### config.mk
export PLATFORM = asap7
export DESIGN_NAME = de_selector_nch
export DESIGN_NICKNAME = d
export VERILOG_FILES = /design/src/rtl/de_sel_pkg.sv /design/src/rtl/de_sel_scan_cnt.sv /design/src/rtl/de_selector_nch.sv
export SDC_FILE = /design/constraint.sdc
export NUM_CORES = 1
export LEC_CHECK = 0
export BUFFER_PORTS_ARGS = -buffer_cell BUFx2_ASAP7_75t_R
export CORE_AREA = 2 2 7 7.2
export CORNER = TC
export DETAILED_ROUTE_END_ITERATION = 6
export DIE_AREA = 0 0 9 9.2
export GPL_ROUTABILITY_DRIVEN = 0
export PLACE_DENSITY = 0.89
export SYNTH_ARGS = -nofsm -noshare
export SYNTH_HDL_FRONTEND = slang
export SYNTH_HIERARCHICAL = 1
export SYNTH_MINIMUM_KEEP_SIZE = 0
export SYNTH_SLANG_ARGS = --single-unit
### constraint.sdc
# times in ps, capacitances in fF
create_clock -name iClk -period 270 [get_ports iClk]
set_input_delay 67.5 -clock iClk [delete_from_list [all_inputs] [get_ports iClk]]
set_output_delay 67.5 -clock iClk [all_outputs]
set_load 2 [all_outputs]
### src/rtl/de_sel_pkg.sv
// Shared definitions for the de_selector_nch family: mode encodings, idle level, select width.
package de_sel_pkg;

    localparam logic MODE_DIRECT = 1'b0;
    localparam logic MODE_SCAN   = 1'b1;

    // Lanes drive active-low loads, so the idle word is all ones.
    localparam logic IDLE_BIT = 1'b1;

    function automatic int unsigned clog2(input int unsigned n);
        int unsigned w;
        w = 1;
        while ((32'd1 << w) < n) begin
            w = w + 1;
        end
        return w;
    endfunction

endpackage

### src/rtl/de_sel_scan_cnt.sv
// Modulo-CH up counter with enable and synchronous clear; clear has priority over the advance.
module de_sel_scan_cnt
    import de_sel_pkg::*;
#(
    parameter int unsigned CH = 8,
    parameter int unsigned SW = clog2(CH)
) (
    input  logic          clk_i,
    input  logic          rst_ni,
    input  logic          clr_i,
    input  logic          en_i,
    output logic [SW-1:0] cnt_o
);

    logic [SW-1:0] cnt_q, cnt_d;

    always_comb begin
        cnt_d = cnt_q;
        if (clr_i) begin
            cnt_d = '0;
        end else if (en_i) begin
            cnt_d = (cnt_q == SW'(CH - 1)) ? '0 : cnt_q + 1'b1;
        end
    end

    always_ff @(posedge clk_i) begin
        if (!rst_ni) begin
            cnt_q <= '0;
        end else begin
            cnt_q <= cnt_d;
        end
    end

    assign cnt_o = cnt_q;

endmodule

### src/rtl/de_selector_nch.sv
// Registered 1-to-CH demultiplexer with direct/auto-scan select and hold/pulse lanes.
// Optional sticky out-of-range error flag enabled by defining DE_SEL_ERR_EN.
module de_selector_nch
    import de_sel_pkg::*;
#(
    parameter int unsigned CH   = 8,
    parameter int unsigned DW   = 1,
    parameter int unsigned SW   = clog2(CH),
    parameter bit          HOLD = 1'b1
) (
    input  logic             iClk,
    input  logic             iRst_n,
    input  logic             iValid,
    input  logic [DW-1:0]    iData,
    input  logic [SW-1:0]    iS,
    input  logic             iMode,
    input  logic             iScanRst,
`ifdef DE_SEL_ERR_EN
    input  logic             iErrClr,
    output logic             oErr,
`endif
    output logic [CH*DW-1:0] oZ,
    output logic             oValid,
    output logic [SW-1:0]    oSel,
    output logic [SW-1:0]    oScan
);

    logic [SW-1:0]    scan_cnt;
    logic [SW-1:0]    tgt;
    logic [CH-1:0]    hit;
    logic             accept;

    logic [CH*DW-1:0] z_q, z_d;
    logic             valid_q, valid_d;
    logic [SW-1:0]    sel_q, sel_d;

    de_sel_scan_cnt #(
        .CH (CH),
        .SW (SW)
    ) u_scan_cnt (
        .clk_i  (iClk),
        .rst_ni (iRst_n),
        .clr_i  (iScanRst),
        .en_i   (iValid & (iMode == MODE_SCAN)),
        .cnt_o  (scan_cnt)
    );

    // An empty hit vector means iS named a lane that does not exist.
    always_comb begin
        tgt = (iMode == MODE_SCAN) ? scan_cnt : iS;
        hit = '0;
        for (int k = 0; k < CH; k++) begin
            hit[k] = (tgt == SW'(k));
        end
        accept = iValid & (|hit);
    end

    always_comb begin
        z_d = HOLD ? z_q : {(CH * DW){IDLE_BIT}};
        for (int k = 0; k < CH; k++) begin
            if (accept && hit[k]) begin
                z_d[k*DW +: DW] = iData;
            end
        end
        valid_d = accept;
        sel_d   = accept ? tgt : sel_q;
    end

    always_ff @(posedge iClk) begin
        if (!iRst_n) begin
            z_q     <= {(CH * DW){IDLE_BIT}};
            valid_q <= 1'b0;
            sel_q   <= '0;
        end else begin
            z_q     <= z_d;
            valid_q <= valid_d;
            sel_q   <= sel_d;
        end
    end

    assign oZ     = z_q;
    assign oValid = valid_q;
    assign oSel   = sel_q;
    assign oScan  = scan_cnt;

`ifdef DE_SEL_ERR_EN
    logic err_q, err_d;

    // A new out-of-range word wins over a simultaneous clear.
    always_comb begin
        err_d = err_q;
        if (iValid && (iMode == MODE_DIRECT) && !(|hit)) begin
            err_d = 1'b1;
        end else if (iErrClr) begin
            err_d = 1'b0;
        end
    end

    always_ff @(posedge iClk) begin
        if (!iRst_n) begin
            err_q <= 1'b0;
        end else begin
            err_q <= err_d;
        end
    end

    assign oErr = err_q;
`endif

endmodule

After elaboration in Yosys (flattened, before gate mapping)
Index checks and enable logic that the tools add are counted.
W data, S select, Z words.
{"block": "word_totals", "input_bits": 9, "out_inout_bits": 15, "elab_cells": 36, "ff_bits": 15}
{"block": "op_classes", "n_eq_ne": 8, "mux": 2, "reduce_logical": 11, "n_addsub": 1, "n_bitwise": 3}
{"cell": "$eq A3 B3 Y1 const B", "count": 5}
{"cell": "$logic_and A1 B1 Y1", "count": 8}
{"cell": "$reduce_or A8 Y1", "count": 1}
{"cell": "$eq A3 B2 Y1 const B", "count": 2}
{"cell": "$mux W3", "count": 2}
{"cell": "$add A3 B1 Y3 const B", "count": 1}
{"cell": "$eq A3 B1 Y1 const B", "count": 1}
{"cell": "$logic_not A3 Y1", "count": 1}
{"cell": "$and A1 B1 Y1", "count": 2}
{"cell": "$reduce_or A2 Y1", "count": 1}
{"cell": "$not A1 Y1", "count": 1}

Longest topological paths before layout
Gate-level depths: netlist of run 1.
{"block": "depth", "word_depth": 5, "depth_mapped": 5, "mapped_depth_nobuf": 5}

Cells and area by module
Netlist of run 1, hierarchy kept.
{"module": "de_selector_nch", "cells_each": 89, "area_per_inst_um2": 10.483, "instances": 1, "seq_area_each_um2": 3.499}
{"module": "de_sel_scan_cnt", "cells_each": 17, "area_per_inst_um2": 2.187, "instances": 1, "seq_area_each_um2": 0.875}

Least setup slack after synthesis of run 1
No wires, ideal clock.
{"block": "synth_path", "kind": "input-to-reg", "startpoint": "input iValid", "endpoint": "register z_q[6], in the netlist oZ[6]", "setup_ps": 20.8, "t_required_ps": 249.2, "arrival_ps": 184.8, "path_slack_ps": 64.3, "path_buffers": 1, "stages": 5, "path_cell_list": "BUFx6f > AND2x2 > AO33x2 > AND3x1 > OAI21x1"}
{"block": "synth_between", "elab_chain_cells": 2}
{"element": "from (decl)", "line_no": "de_selector_nch.sv:13", "rtl": "input logic iValid,"}
{"element": "$and A1 B1 Y1", "line_no": "de_selector_nch.sv:55", "rtl": "accept = iValid & (|hit);"}
{"element": "$logic_and A1 B1 Y1", "line_no": "de_selector_nch.sv:61", "rtl": "if (accept && hit[k]) begin"}
{"element": "to (signal assigned)", "line_no": "de_selector_nch.sv:71", "rtl": "z_q <= {(CH * DW){IDLE_BIT}};"}
{"element": "to (signal assigned)", "line_no": "de_selector_nch.sv:75", "rtl": "z_q <= z_d;"}
{"element": "to (decl)", "line_no": "de_selector_nch.sv:33", "rtl": "logic [CH*DW-1:0] z_q, z_d;"}
Every way passes these cells.
A chain may end at the register's enable or synchronous reset.

Worst setup path after layout of run 1
{"block": "layout_path", "startpoint": "register u_scan_cnt.cnt_q[0], in the netlist u_scan_cnt/cnt_o[0]", "endpoint": "output oScan[0]"}
{"element": "from (decl)", "line_no": "de_sel_scan_cnt.sv:15", "rtl": "logic [SW-1:0] cnt_q, cnt_d;"}
{"element": "from (signal assigned)", "line_no": "de_sel_scan_cnt.sv:30", "rtl": "cnt_q <= cnt_d;"}
{"element": "to (decl)", "line_no": "de_selector_nch.sv:25", "rtl": "output logic [SW-1:0] oScan"}
No word-level cell between the ends.

==> impl_metrics.py, run 1 <==
metrics = {
    "setup_path": {
        "crit_fanout": 7,
        "worstPathArrival_ps": 164,
        "rr_endpoint": "oZ[7]$_SDFFE_PN1P_",
        "path_cells": "INVx3, BUFx2",
        "cp_data_required_time_ps": 203,
        "cp.buffers_inverters": 2,
        "r2r_start": "u_scan_cnt/cnt_o[0]$_SDFFE_PP0P_",
        "crit_family": "flip-flops",
        "critPathLaunchType": "register",
        "r2r_slack_ps": 51,
        "crit_path_end_kind": "output pin",
        "crit_type": "register to output pin",
        "max_stage_delay_ps": 70,
        "r2r_cells": 5,
        "crit_slowest_cell": "DFFHQNx1",
    },
    "timing": {
        "period_needed_ps": 232,
        "setup_ws_ps": 38.2,
        "hold_viol_final": 0,
        "rsz0062_at_grt": "no",
        "drv_slew": 0,
        "max_freq_mhz": 4310,
        "tns_ps": 0,
        "tightest_slew_ps": 72.8,
        "fin_skew_ps": 2.47,
        "setup_viol": 0,
        "hold_slack_ps": 48.9,
        "period_share": 0.859,
        "slew_headroom": 0.773,
    },
    "routing": {
        "num_vias": 934,
        "drc": 0,
        "drtPass1Iterations": 2,
        "drtIter0Drc": 26,
        "wirelength_um": 238,
        "wire_per_inst_um": 1.43,
        "postRouteAntennaNets": 0,
        "vias_per_cell": 5.63,
    },
    "global_routing": {
        "grt_use_total": 0.0365,
        "grt_pass1_wl_um": 394,
        "grt_max_degree": 15,
        "grt_pass1_vias": 911,
        "grt_overflow": 0,
    },
    "synthesis": {
        "postSynthCellCount": 106,
        "synth_top_area_frac": 0.345,
        "synth.net_count": 115,
        "yosys-top-cells-count": "INVx1, DFFHQNx1, AND2x2",
        "ys_top_cells_by_area": "DFFHQNx1, INVx1, AND2x2",
        "syn_avg_cell_area_um2": 0.120,
        "synth-main-ff-cell": "DFFHQNx1",
        "synth_warnings": 33,
        "yosys_register_bits": 15,
        "synth_area_um2": 12.7,
        "synthMostInstantiatedCell": "INVx1",
        "synth_top_area_cell": "DFFHQNx1",
        "async_flop_share": 0,
        "seq_area_frac_synth": 0.345,
        "synth_cell_types": 25,
    },
    "finish": {
        "regArea_um2": 4.37,
        "layout-area-overhead-vs-synth_pct": 21.4,
        "multiInputGateArea_um2": 6.65,
        "layout.nets": 140,
        "fin_cells": 166,
        "drive_gt1_frac": 0.415,
        "fillers": 140,
        "antenna_cells": 0,
    },
    "pwr": {
        "p_per_area_mw_per_mm2": 9080,
        "p_comb_frac": 0.157,
        "total_power_w": 0.000140,
        "leakage_nw": 13.8,
        "p_int_w": 0.000103,
        "ir_worst_vdd_v": 0.00293,
        "swShare": 0.261,
        "pwr-share-clk": 0.351,
        "p_sw_w": 0.0000364,
        "power_frac_seq": 0.492,
    },
    "placement": {
        "dp_slack_ps": 25.8,
        "dp_cells": 162,
        "portBuffers": 23,
        "dp_hpwl_um": 197,
    },
    "clock_network": {
        "clock_latency_ps": 43,
        "tritoncts": "built",
        "htreeDepth": 1,
        "cts-resized-gates": 0,
        "clk_pin_slew_worst_paths_ps": 29,
        "cts_buffers": 3,
        "root_buffer": "BUFx2",
        "cts_setup_buffers": 0,
        "ctsHoldBuffers": 0,
        "cts_buffer_depth": 2,
        "clock_sink_count": 15,
    },
    "die": {
        "ioPinCount": 24,
        "fp.dieH_um": 9.20,
        "die_x_um": 9,
        "start_util": 0.531,
        "die_area_um2": 82.8,
        "num_rows": 18,
        "core_um2": 23.9,
    },
    "flow_run": {
        "drv_cap": 0,
    },
    "outcome": {
        "status": "complete, no violations",
    },
    "min_path": {
        "worst_hold_path_type": "input port to register",
        "worstHoldStart": "iRst_n",
        "holdPathStages": 2,
        "min_to": "oZ[6]$_SDFFE_PN1P_",
    },
}
[worst max-delay path by stage]
stage                                           from                  to  depth (start not counted)
floorplan                                     iValid  oZ[6]$_SDFFE_PN1P_                          5
global placement                              iValid  oZ[7]$_SDFFE_PN1P_                          5
detailed placement                            iValid  oZ[5]$_SDFFE_PN1P_                          5
CTS                 u_scan_cnt/cnt_o[0]$_SDFFE_PP0P_            oScan[0]                          2
global route        u_scan_cnt/cnt_o[0]$_SDFFE_PP0P_            oScan[0]                          2
finish              u_scan_cnt/cnt_o[0]$_SDFFE_PP0P_            oScan[0]                          2
[cells in the final DEF (no fill, tap or decap)]
cell type  instances
AOI211x1           3
OA211x2            5
AND3x2             2
AO31x2             1
BUFx10             1
OAI21x1            6
AOI21x1            5
NAND3x1            1
INVx3              2
AO21x2             2
AND3x1             2
NOR2x1             1
AO21x1             5
INVx1             23
OA21x2             3
OR4x1              2
OR2x2              1
AO33x2             1
NAND2x1            7
INVx2              1
AND5x1             1
OR3x1              5
AND2x2             8
DFFHQNx1          15
BUFx2             26
OA33x2             1
[power groups by stage]
| stage | combinational, W | sequential [W] | clock [W] |
|---|---|---|---|
| after floorplan | 0.0000170 | 0.0000713 | 0 |
| after global placement | 0.0000217 | 0.0000714 | 0 |
| after detailed placement | 0.0000220 | 0.0000714 | 0 |
| after CTS | 0.0000221 | 0.0000687 | 0.0000490 |
| after global routing | 0.0000231 | 0.0000687 | 0.0000517 |
| final | 0.0000219 | 0.0000686 | 0.0000491 |
[layout make-up]
class,instances,share of cell area
Clock buffer,4,0.0275
Inverter,26,0.0787
Multi-Input combinational cell,62,0.432
Sequential cell,15,0.284
Tap cell,36,0.0682
Timing Repair Buffer,23,0.109
[registers in the layout, summed over array words and instances, names as in the netlist]
signal	count
u_scan_cnt/cnt_o	3
oValid	1
oSel	3
oZ	8
[metal layers]
metal,global-route usage,routed length [µm],vias to the layer above
M6,0,0,0
M4,0.0261,34,14
M5,0.0126,8,0
M1,-,-,400
M7,0,0,-
M2,0.0693,82,462
M3,0.0708,112,58
[per-stage QoR]
step,area (µm²),util
2_1_floorplan,12.7,-
3_5_place_dp,15.0,0.626
6_report,15.4,0.644
5_1_grt,15.4,0.644
3_3_place_gp,15.0,0.626
4_1_cts,15.4,0.644
[kinds of logic after synthesis]
| family | after synthesis | share of synthesized area |
|---|---|---|
| AOI/OAI and AO/OA | 32 | 0.305 |
| DFF | 15 | 0.345 |
| buffers and inverters | 29 | 0.130 |
| and+or+nand+nor | 30 | 0.220 |
No activity file was read; power rests on OpenSTA's default activity.
==> inputs of run 2 (changes only) <==
--- a/config.mk
+++ b/config.mk
@@ -11,6 +11,7 @@
 export DETAILED_ROUTE_END_ITERATION = 6
 export DIE_AREA = 0 0 9 9.2
 export GPL_ROUTABILITY_DRIVEN = 0
+export GPL_TIMING_DRIVEN = 0
 export PLACE_DENSITY = 0.89
 export SYNTH_ARGS = -nofsm -noshare
 export SYNTH_HDL_FRONTEND = slang
==> impl_metrics.py, run 2 (same netlist as run 1, synthesis figures left out) <==
metrics = {
    "global_routing": {
        "grt_use_total": 0.0382,
        "grt_pass1_wl_um": 412,
        "grt_pass1_vias": 936,
        "grt_max_degree": 11,
        "grt_overflow": 0,
    },
    "finish": {
        "regArea_um2": 4.37,
        "layout.nets": 143,
        "final_common_cell": "BUFx2",
        "fin_util": 0.657,
        "multiInputGateArea_um2": 6.65,
        "most-common-layout-cells": "BUFx2, INVx1, DFFHQNx1",
        "layout-area-overhead-vs-synth_pct": 23.8,
        "largest_reg_flops": 8,
        "drive_gt1_frac": 0.429,
        "fillers": 129,
        "antenna_cells": 0,
        "fin_cells": 169,
    },
    "setup_path": {
        "r2r_cells": 5,
        "crit_start": "u_scan_cnt/cnt_o[0]$_SDFFE_PP0P_",
        "worstPathArrival_ps": 165,
        "crit_path_end_kind": "output pin",
        "critPathCapture": "oScan[0]",
        "crit_type": "register to output pin",
        "rr_endpoint": "oZ[5]$_SDFFE_PN1P_",
        "cp_data_required_time_ps": 203,
        "r2r_start": "u_scan_cnt/cnt_o[0]$_SDFFE_PP0P_",
        "crit_fanout": 7,
        "r2r_slack_ps": 50,
        "critPathLaunchType": "register",
    },
    "timing": {
        "slew_headroom": 0.763,
        "fin_skew_ps": 3.37,
        "rsz0062_at_grt": "no",
        "period_needed_ps": 233,
        "hold_viol_final": 0,
        "tns_ps": 0,
        "period_share": 0.862,
        "tightest_slew_ps": 75.7,
        "max_freq_mhz": 4300,
        "drv_slew": 0,
        "setup_viol": 0,
    },
    "routing": {
        "num_vias": 996,
        "wire_per_inst_um": 1.46,
        "postRouteAntennaNets": 0,
        "wirelength_um": 246,
        "drtPass1Iterations": 2,
        "drc": 0,
        "vias_per_cell": 5.89,
        "drtIter0Drc": 36,
    },
    "die": {
        "core_um2": 23.9,
        "die_area_um2": 82.8,
        "start_util": 0.531,
        "fp.dieH_um": 9.20,
        "num_rows": 18,
        "ioPinCount": 24,
        "die_x_um": 9,
    },
    "outcome": {
        "status": "complete, no violations",
    },
    "flow_run": {
        "drv_cap": 0,
    },
    "clock_network": {
        "tritoncts": "built",
        "clock_sink_count": 15,
        "cts_setup_buffers": 0,
        "htreeDepth": 1,
        "ctsHoldBuffers": 0,
        "cts_buffers": 3,
        "clk_pin_slew_worst_paths_ps": 27,
        "cts-resized-gates": 0,
        "root_buffer": "BUFx2",
        "clock_latency_ps": 44,
        "cts_buffer_depth": 2,
    },
    "min_path": {
        "worst_hold_path_type": "input port to register",
    },
    "pwr": {
        "ir_worst_vdd_v": 0.00349,
        "leakage_nw": 14.2,
        "p_per_area_mw_per_mm2": 8190,
    },
    "placement": {
        "dp_hpwl_um": 204,
        "dp_cells": 165,
        "portBuffers": 23,
    },
}
-- run 2: cell type report --
cell class	instances	share of cell area
Tap cell	36	0.0669
Inverter	26	0.0771
Multi-Input combinational cell	62	0.424
Timing Repair Buffer	23	0.107
Buffer	3	0.0279
Sequential cell	15	0.279
Clock buffer	4	0.0186
-- run 2: how the worst min path moves through the flow --
stage,to,cells past startpoint,startpoint
final,oZ[6]$_SDFFE_PN1P_,3,iRst_n
after global routing,oZ[6]$_SDFFE_PN1P_,3,iRst_n
after CTS,oZ[4]$_SDFFE_PN1P_,3,iRst_n
after detailed placement,oSel[1]$_SDFFE_PN0P_,1,oSel[1]$_SDFFE_PN0P_
after global placement,oSel[1]$_SDFFE_PN0P_,1,oSel[1]$_SDFFE_PN0P_
after floorplan,oSel[1]$_SDFFE_PN0P_,1,oSel[1]$_SDFFE_PN0P_
-- run 2: per-layer routing --
layer	vias up	wire length, µm	global-route usage	share of wire
M1	406	-	-	-
M2	506	85	0.0700	0.35
M3	69	114	0.0744	0.46
M4	15	34	0.0261	0.14
M5	0	12	0.0170	0.049
M6	0	0	0	0
M7	-	0	0	0
-- run 2: worst max-delay path, stage by stage, from the launching register on --
cell and delay [ps]:
DFFHQNx1 70, INVx3 24, BUFx2 26
-- run 2: report_power, final --
part	internal, W	leakage, nW	switching [W]
Combinational	0.0000104	10.6	0.0000136
Clock	0.0000151	0.273	0.0000207
Sequential	0.0000675	3.27	0.00000121
-- run 2: through the flow --
stage	setup WS, ps	total power, W	instance area (µm²)	hold slack [ps]
2_1_floorplan	64.3	0.0000882	12.7	56.4
3_3_place_gp	37.8	0.0000949	15.4	58.7
3_5_place_dp	37.0	0.0000954	15.4	59.6
4_1_cts	38.2	0.000129	15.7	57.0
5_1_grt	31.1	0.000132	15.7	58.0
6_report	37.3	0.000128	15.7	57.7
==> inputs of run 3 (changes only) <==
--- a/config.mk
+++ b/config.mk
@@ -5,14 +5,15 @@
 export SDC_FILE = /design/constraint.sdc
 export NUM_CORES = 1
 export LEC_CHECK = 0
+export ABC_AREA = 1
 export BUFFER_PORTS_ARGS = -buffer_cell BUFx2_ASAP7_75t_R
-export CORE_AREA = 2 2 7 7.2
+export CORE_AREA = 2 2 7.3 7.5
 export CORNER = TC
 export DETAILED_ROUTE_END_ITERATION = 6
-export DIE_AREA = 0 0 9 9.2
+export DIE_AREA = 0 0 9.3 9.5
 export GPL_ROUTABILITY_DRIVEN = 0
 export GPL_TIMING_DRIVEN = 0
-export PLACE_DENSITY = 0.89
+export PLACE_DENSITY = 0.88
 export SYNTH_ARGS = -nofsm -noshare
 export SYNTH_HDL_FRONTEND = slang
 export SYNTH_HIERARCHICAL = 1
==> impl_metrics.py, run 3 <==
metrics = {
    "synthesis": {
        "synth_area_um2": 14.2,
        "ys_top_cells_by_area": "DFFHQNx1, NAND2x2, NAND2x1",
        "synth_top_area_frac": 0.307,
        "syn_avg_cell_area_um2": 0.124,
        "seq_area_frac_synth": 0.307,
        "synth.net_count": 124,
        "synth-main-ff-cell": "DFFHQNx1",
        "synthMostInstantiatedCell": "INVx1",
        "async_flop_share": 0,
        "postSynthCellCount": 115,
        "synth_cell_types": 20,
        "synth_top_area_cell": "DFFHQNx1",
        "synth_warnings": 33,
        "yosys-top-cells-count": "INVx1, NAND2x1, DFFHQNx1",
        "yosys_register_bits": 15,
    },
    "finish": {
        "antenna_cells": 0,
        "drive_gt1_frac": 0.414,
        "layout-area-overhead-vs-synth_pct": 20.6,
        "stdcell_area_um2": 17.2,
        "layout.nets": 150,
        "final_common_cell": "BUFx2",
        "most-common-layout-cells": "BUFx2, INVx1, NAND2x1",
        "fillers": 169,
        "largest_reg_flops": 8,
    },
    "timing": {
        "rsz0062_at_grt": "no",
        "period_needed_ps": 238,
        "setup_viol": 0,
        "drv_slew": 0,
        "slew_headroom": 0.762,
        "tns_ps": 0,
        "period_share": 0.881,
        "fin_skew_ps": 2.77,
        "tightest_slew_ps": 76.1,
        "max_freq_mhz": 4200,
        "hold_viol_final": 0,
    },
    "die": {
        "ioPinCount": 24,
        "die_area_um2": 88.4,
        "start_util": 0.530,
        "num_rows": 19,
        "die_x_um": 9.30,
        "fp.dieH_um": 9.50,
        "core_um2": 26.9,
    },
    "clock_network": {
        "cts_buffer_depth": 2,
        "cts-resized-gates": 0,
        "cts_setup_buffers": 0,
        "ctsHoldBuffers": 0,
        "tritoncts": "built",
        "clock_sink_count": 15,
        "cts_buffers": 3,
        "clk_pin_slew_worst_paths_ps": 27,
        "clock_latency_ps": 43,
        "htreeDepth": 1,
        "root_buffer": "BUFx2",
    },
    "routing": {
        "drtIter0Drc": 1,
        "drtPass1Iterations": 2,
        "wire_per_inst_um": 1.24,
        "dr_wl_m4_um": 17,
        "num_vias": 885,
        "wirelength_um": 220,
        "wl_m3_um": 112,
        "postRouteAntennaNets": 0,
        "wl_m2_um": 78,
        "vias_per_cell": 4.97,
        "drc": 0,
    },
    "outcome": {
        "status": "complete, no violations",
    },
    "setup_path": {
        "crit_family": "flip-flops",
        "critPathLaunchType": "register",
        "crit_type": "register to output pin",
        "path_cells": "INVx1, BUFx2",
        "rr_endpoint": "oZ[0]$_SDFFE_PN1P_",
        "cp.buffers_inverters": 2,
        "worstPathArrival_ps": 170,
        "r2r_slack_ps": 45,
        "r2r_cells": 7,
        "r2r_start": "u_scan_cnt/cnt_o[1]$_SDFFE_PP0P_",
        "cp_data_required_time_ps": 203,
        "max_stage_delay_ps": 73,
        "crit_path_end_kind": "output pin",
        "crit_start": "u_scan_cnt/cnt_o[1]$_SDFFE_PP0P_",
        "crit_slowest_cell": "DFFHQNx1",
        "crit_fanout": 4,
    },
    "flow_run": {
        "drv_cap": 0,
    },
    "min_path": {
        "worstHoldStart": "iRst_n",
        "holdPathStages": 2,
        "min_to": "oValid$_SDFF_PN0_",
        "worst_hold_path_type": "input port to register",
    },
    "pwr": {
        "leakage_nw": 14.2,
        "ir_worst_vdd_v": 0.00605,
        "total_power_w": 0.000140,
        "p_per_area_mw_per_mm2": 8170,
    },
    "global_routing": {
        "grt_pass1_wl_um": 393,
        "grt_max_degree": 9,
        "grt_use_total": 0.0334,
        "grt_pass1_vias": 885,
        "grt_overflow": 0,
    },
    "placement": {
        "dp_hpwl_um": 204,
        "placed_cell_area_um2": 16.9,
        "portBuffers": 21,
    },
}
==> run 3: cell type report <==
type	instances	area, µm²	area share
buffer	2	0.350	0.0204
clock buffer	4	0.292	0.0170
inverter	27	1.44	0.0840
multi-input combinational	71	8.08	0.470
sequential	15	4.37	0.255
tap	38	1.11	0.0645
timing repair buffer	21	1.53	0.0891
==> run 3: worst reg2reg max path: cells and delay by family (launching register included) <==
kind | cells | stage delay, ps
and+or+nand+nor | 5 | 101
DFF | 1 | 73
buffers and inverters | 1 | 27
AOI/OAI and AO/OA | 1 | 13
==> run 3: stage by stage <==
step                      setup WS (ps)  hold slack, ps  cells   util
after global placement             33.8            61.8    174  0.628
final                              32.2            49.8    178  0.639
after floorplan                    45.8            63.9    115      -
after detailed placement           32.1            63.1    174  0.628
after CTS                          29.8            49.1    178  0.639
after global routing               23.8            48.2    178  0.639
==> run 3: report_power, final <==
| part | leakage [nW] | total [W] | switching, W | internal, W |
|---|---|---|---|---|
| Sequential | 3.28 | 0.0000694 | 0.000000999 | 0.0000684 |
| Clock | 0.273 | 0.0000356 | 0.0000205 | 0.0000151 |
| Combinational | 10.7 | 0.0000353 | 0.0000224 | 0.0000129 |
==> run 3: metal layers <==
| metal | track usage | vias up | share of wire |
|---|---|---|---|
| M7 | 0 | - | 0 |
| M6 | 0 | 0 | 0 |
| M5 | 0.00796 | 0 | 0.055 |
| M4 | 0.0204 | 13 | 0.077 |
| M3 | 0.0704 | 35 | 0.51 |
| M2 | 0.0631 | 442 | 0.35 |
| M1 | - | 395 | - |
==> run 3: logic make-up (layout without fill, tap and decap cells) <==
kind of cell | count (synthesis) | count (layout) | synth area share
buffers and inverters | 29 | 54 | 0.126
and+or+nand+nor | 48 | 48 | 0.383
DFF | 15 | 15 | 0.307
AOI/OAI and AO/OA | 23 | 23 | 0.184
==> run 3: how the worst max path moves through the flow <==
| stage | slack [ps] | cells past startpoint | end |
|---|---|---|---|
| 6_report | 32 | 2 | oScan[1] |
| 5_1_grt | 24 | 2 | oScan[1] |
| 4_1_cts | 30 | 2 | oScan[1] |
| 3_5_place_dp | 32 | 7 | oZ[2]$_SDFFE_PN1P_ |
| 3_3_place_gp | 34 | 7 | oZ[2]$_SDFFE_PN1P_ |
| 2_1_floorplan | 46 | 7 | oZ[0]$_SDFFE_PN1P_ |
